File: src/rtl/perf_counter_bank.sv
// Multi-channel cycle-counter bank driven by 32-bit command words, with per-channel
// run state, sticky overflow and snapshot shadows. Define PERF_CNT_SATURATE_EN to saturate instead of wrap.
module perf_counter_bank #(
    parameter int NUM_CH = 4,
    parameter int CNT_W  = 32
) (
    input  logic              clk,
    input  logic              reset,
    input  logic [31:0]       trigger,
    input  logic [3:0]        rd_sel,
    output logic [CNT_W-1:0]  rd_data,
    output logic [NUM_CH-1:0] running,
    output logic [NUM_CH-1:0] overflow,
    output logic              cmd_err
);

    localparam logic [3:0] OP_START    = 4'd1;
    localparam logic [3:0] OP_STOP     = 4'd2;
    localparam logic [3:0] OP_CLEAR    = 4'd3;
    localparam logic [3:0] OP_SNAPSHOT = 4'd4;

    typedef enum logic [1:0] {
        IDLE     = 2'd0,
        COUNTING = 2'd1,
        STOPPED  = 2'd2
    } ch_state_t;

    logic [3:0] opcode;
    logic [3:0] ch_idx;
    logic       bcast;
    logic       op_valid;
    logic       idx_bad;
    logic       unused_trigger_bits;

    assign opcode   = trigger[3:0];
    assign ch_idx   = trigger[11:8];
    assign bcast    = trigger[15];
    assign op_valid = (opcode >= OP_START) && (opcode <= OP_SNAPSHOT);
    assign idx_bad  = {1'b0, ch_idx} >= 5'(NUM_CH);
    assign unused_trigger_bits = ^{trigger[31:16], trigger[14:12], trigger[7:4]};

    always_ff @(posedge clk or negedge reset) begin
        if (!reset) begin
            cmd_err <= 1'b0;
        end else begin
            cmd_err <= op_valid && !bcast && idx_bad;
        end
    end

    logic [CNT_W-1:0] shadow_vec [NUM_CH];

    genvar gi;
    generate
        for (gi = 0; gi < NUM_CH; gi++) begin : g_ch
            ch_state_t        state_reg, state_next;
            logic [CNT_W-1:0] cnt_reg, cnt_next;
            logic [CNT_W-1:0] shadow_reg;
            logic             ovf_reg, ovf_next;
            logic             hit;
            logic             do_start, do_stop, do_clear, do_snap, do_inc;

            // An out-of-range index never matches any channel, so bad commands fall through here.
            assign hit      = op_valid && (bcast || (ch_idx == 4'(gi)));
            assign do_start = hit && (opcode == OP_START);
            assign do_stop  = hit && (opcode == OP_STOP);
            assign do_clear = hit && (opcode == OP_CLEAR);
            assign do_snap  = hit && (opcode == OP_SNAPSHOT);
            assign do_inc   = do_start || ((state_reg == COUNTING) && !do_stop && !do_clear);

            always_comb begin
                state_next = state_reg;
                cnt_next   = cnt_reg;
                ovf_next   = ovf_reg;
                case (state_reg)
                    IDLE:     if (do_start) state_next = COUNTING;
                    COUNTING: if (do_stop)  state_next = STOPPED;
                    STOPPED:  if (do_start) state_next = COUNTING;
                    default:  state_next = IDLE;
                endcase
                if (do_clear) begin
                    cnt_next = '0;
                    ovf_next = 1'b0;
                end else if (do_inc) begin
                    if (cnt_reg == '1) begin
                        ovf_next = 1'b1;
`ifdef PERF_CNT_SATURATE_EN
                        cnt_next = cnt_reg;
`else
                        cnt_next = '0;
`endif
                    end else begin
                        cnt_next = cnt_reg + CNT_W'(1);
                    end
                end
            end

            always_ff @(posedge clk or negedge reset) begin
                if (!reset) begin
                    state_reg  <= IDLE;
                    cnt_reg    <= '0;
                    ovf_reg    <= 1'b0;
                    shadow_reg <= '0;
                end else begin
                    state_reg <= state_next;
                    cnt_reg   <= cnt_next;
                    ovf_reg   <= ovf_next;
                    // Shadow captures the value before this edge's increment or clear.
                    if (do_snap) begin
                        shadow_reg <= cnt_reg;
                    end
                end
            end

            assign running[gi]    = (state_reg == COUNTING);
            assign overflow[gi]   = ovf_reg;
            assign shadow_vec[gi] = shadow_reg;
        end
    endgenerate

    logic [CNT_W-1:0] rd_mux;

    always_comb begin
        rd_mux = '0;
        for (int i = 0; i < NUM_CH; i++) begin
            if (rd_sel == 4'(i)) begin
                rd_mux = shadow_vec[i];
            end
        end
    end

    always_ff @(posedge clk or negedge reset) begin
        if (!reset) begin
            rd_data <= '0;
        end else begin
            rd_data <= rd_mux;
        end
    end

endmodule
File: config.mk
export PLATFORM = ihp-sg13g2
export DESIGN_NAME = perf_counter_bank
export DESIGN_NICKNAME = d
export VERILOG_FILES = /design/src/rtl/perf_counter_bank.sv
export SDC_FILE = /design/constraint.sdc
export NUM_CORES = 1
export LEC_CHECK = 0
export ABC_AREA = 1
export BUFFER_PORTS_ARGS = -buffer_cell sg13g2_buf_2
export CORE_MARGIN = 20
export CORE_UTILIZATION = 40
export DETAILED_ROUTE_END_ITERATION = 10
export GPL_TIMING_DRIVEN = 0
export SLEW_MARGIN = 20
export SYNTH_ARGS = -nofsm -noshare
export SYNTH_HDL_FRONTEND = slang
export SYNTH_SLANG_ARGS = --single-unit
File: constraint.sdc
create_clock -name clk -period 2.4 [get_ports clk]
set_input_delay 0.6 -clock clk [delete_from_list [all_inputs] [get_ports clk]]
set_output_delay 0.6 -clock clk [all_outputs]
set_load 0.005 [all_outputs]
==> out/summary.txt <==
share of layout cells above drive strength 1 = 13.4%
hold depth = 1
Yosys top cell by area = dfrbpq_1
floorplan row count = 64
FF-to-FF path depth = 24
global-route wire length before repair = 78.9 mm
Final ANT Viol Nets = 0
Core Area = 0.0595 mm2
Tmin final = 2490 ps
die extent in y = 286 um
post-synth cell types = 31
pwr dens = 464 mW/mm2
Worst Hold Class = flop to flop
clock-pin slew on the worst setup and hold paths = 30 ps
worst rel slew slack = 66.6%
TritonRoute pass-1 iters = 5
root buf cell = buf_8
hold path startpoint = g_ch[0].state_reg[0]
setup TNS = -194 ps
antenna cell count = 0
CTS H-tree depth = 3
dpl cell area = 0.0255 mm2
arrival time worst endpoint = 2680 ps
die area = 0.0819 mm2
Overflow after GRT = 0
Tapcell Cnt = 0
filler instances = 3347
critical path launch point = trigger[11]
final cycle utilization of the critical path = 104%
failing checks = negative setup slack
drt drc = 0
Via density = 6.43
GRT Util Overall = 8.42%
worst skew pair latency = 310 ps
port bufs = 53
total power = 13.3 mW
Area contributors post-synth = dfrbpq_1, nand2_1, o21ai_1, inv_1, nor3_1
YS warnings = 1
outcome = complete, but fails checks
Synth Flop Type = dfrbpq_1
IO Pins = 79
vias in the first global route = 11167
Max clock buf depth = 3
die width = 286 um
final slew viol count = 0
unrepaired setup endpoints after global routing = yes
fin area = 0.0287 mm2
Max Freq = 402 MHz
crit path kind = primary input to flop
crit-path max FO = 3
Max Cap Viol = 0
post-DP HPWL = 40.5 mm
count of final hold-check violations = 0
Hold Buf Count CTS = 0
Yosys reg bits = 301
Routed WL = 53.5 mm
Lkg Pwr = 2090 nW
initial core utilization = 40.8%
Top Layer Used = Metal5
wire length on Metal3 = 22.8 mm
Synth top area share = 60.9%
Req. time, crit path = 2590 ps
Final nets = 1784
Final Setup Violations = 4
clk_skew = 10.3 ps
number of max-fanout violations in the final report = 0
detailed router's first-iteration violation count = 740
Placer Congestion = 0.468
post-synth net total = 1451
largest net degree at the start of global routing = 9
Worst setup EP type = flop
via count = 11226
DR WL/cell = 30.6 um
synthesized instance count = 1413
CTS tree = done
WL Metal2 = 28.0 mm
final setup margin = -87.4 ps
FF-to-FF Start = g_ch[3].cnt_reg[0]
Max VDD drop = 22.4 mV
initial antenna violation count = 0
CTS Buf Count = 47
worst slew pin tran = 838 ps
Layout area overhead = 18.6%
nature of the critical path startpoint = primary input
Clock Sink Count = 301
Metal4 WL = 2.70 mm
Post-Syn Area = 0.0242 mm2
syn avg cell area = 17.2 um2
sequential area share after synthesis = 60.9%
synthesized netlist by cell type (all sizes together) (3+ instances only):
cell type  number
nor3          102
nand3          46
o21ai         148
a221oi          7
nor4           14
a21oi          44
and2            4
xnor2           3
nor2          142
nor2b           8
inv           177
nand2         230
nand2b          5
mux2           27
buf            68
dfrbpq        301
nand4          19
a22oi          64
timing repair:
| action | in CTS | in global routing |
|---|---|---|
| gates cloned | 0 | 0 |
| pin swaps | 23 | 58 |
| setup buffers | 78 | 59 |
| endpoints found under the setup margin | 24 | 53 |
| resized for setup | 16 | 50 |
metal layers:
metal	vias up	track usage, %
Metal5	-	0
Metal4	4	0.508
Metal3	325	13.0
Metal2	5292	21.0
Metal1	5605	-
layout make-up:
| type | count | area (um2) | share of cell area (%) |
|---|---|---|---|
| Multi-Input combinational cell | 867 | 8150 | 28.3 |
| Timing Repair Buffer | 286 | 2300 | 7.99 |
| Buffer | 66 | 506 | 1.76 |
| Inverter | 177 | 991 | 3.45 |
| Sequential cell | 301 | 14800 | 51.3 |
| Clock buffer | 50 | 2050 | 7.13 |
cells in the final DEF, fill, tap and decap left out:
cell type | Yosys | layout
a22oi_1 | 64 | 64
nand3b_1 | 2 | 2
buf_4 | 1 | 3
buf_16 | 0 | 41
nor2_1 | 114 | 103
and2_1 | 4 | 4
mux2_2 | 1 | 1
a221oi_1 | 7 | 7
nor4_1 | 10 | 8
nor4_2 | 4 | 6
inv_1 | 169 | 164
buf_8 | 1 | 15
inv_4 | 0 | 1
o21ai_1 | 148 | 148
mux2_1 | 26 | 26
nor3_1 | 92 | 86
inv_2 | 8 | 12
nand2b_2 | 1 | 2
nand2b_1 | 4 | 3
nand3_1 | 46 | 46
a21o_1 | 1 | 1
dfrbpq_2 | 0 | 4
a21oi_1 | 44 | 44
nor2_2 | 28 | 39
nor2b_1 | 8 | 8
nor3_2 | 10 | 16
and3_1 | 1 | 1
dfrbpq_1 | 301 | 297
nand4_1 | 19 | 19
nand2_1 | 206 | 194
xnor2_1 | 3 | 3
buf_2 | 1 | 58
buf_1 | 65 | 285
nand2_2 | 24 | 36
power breakdown:
part,internal (mW),switching (mW),total (mW)
clock,2.72,1.45,4.17
sequential,7.74,0.292,8.03
combinational,0.420,0.696,1.12
total,10.9,2.44,13.3
logic make-up (layout without fill, tap and decap cells):
kind of cell,count (synthesis),count (layout),synth area share [%]
AO/OA/AOI/OAI,264,264,10.5
XOR/XNOR,3,3,0.180
buffers and inverters,245,579,6.18
flip-flops,301,301,60.9
multiplexers,27,27,2.03
AND/OR/NAND/NOR,573,573,20.2
final timing paths:
path                                         end  slack (ps)
max                          g_ch[3].cnt_reg[25]         -90
min                         g_ch[0].state_reg[0]         290
max reg2reg                  g_ch[3].cnt_reg[25]         -10
min reg2reg                 g_ch[0].state_reg[0]         290
max in group asynchronous     g_ch[3].cnt_reg[7]         870
min in group asynchronous  g_ch[3].shadow_reg[5]         920
critical path, stage by stage:
cell,delay (ps)
buf_16,60
nor2_2,90
nor2_2,70
nor2_2,100
nand2_2,90
nand2_2,50
nand2_2,60
nor2_2,90
nand2_2,60
nor2_2,90
nand2_2,70
nor4_2,210
nand2_2,100
nor2_2,90
nand2_2,70
nor2_2,90
nand2_2,70
nor2_2,110
nand2_2,90
nor4_2,170
nand2_1,90
inv_2,40
o21ai_1,60
nor2b_1,50
metrics by stage:
step / hold slack [ps] / cells / utilization, % / setup slack, ps
6_report: 286 / 1747 / 48.3 / -87.4
5_1_grt: 297 / 1747 / 48.3 / -196
4_1_cts: 290 / 1702 / 47.4 / -13.7
3_5_place_dp: 281 / 1575 / 42.9 / -689
3_3_place_gp: 269 / 1466 / 41.6 / -2180
2_1_floorplan: 257 / 1413 / - / -39.7
(Power assumes the default switching activity.)
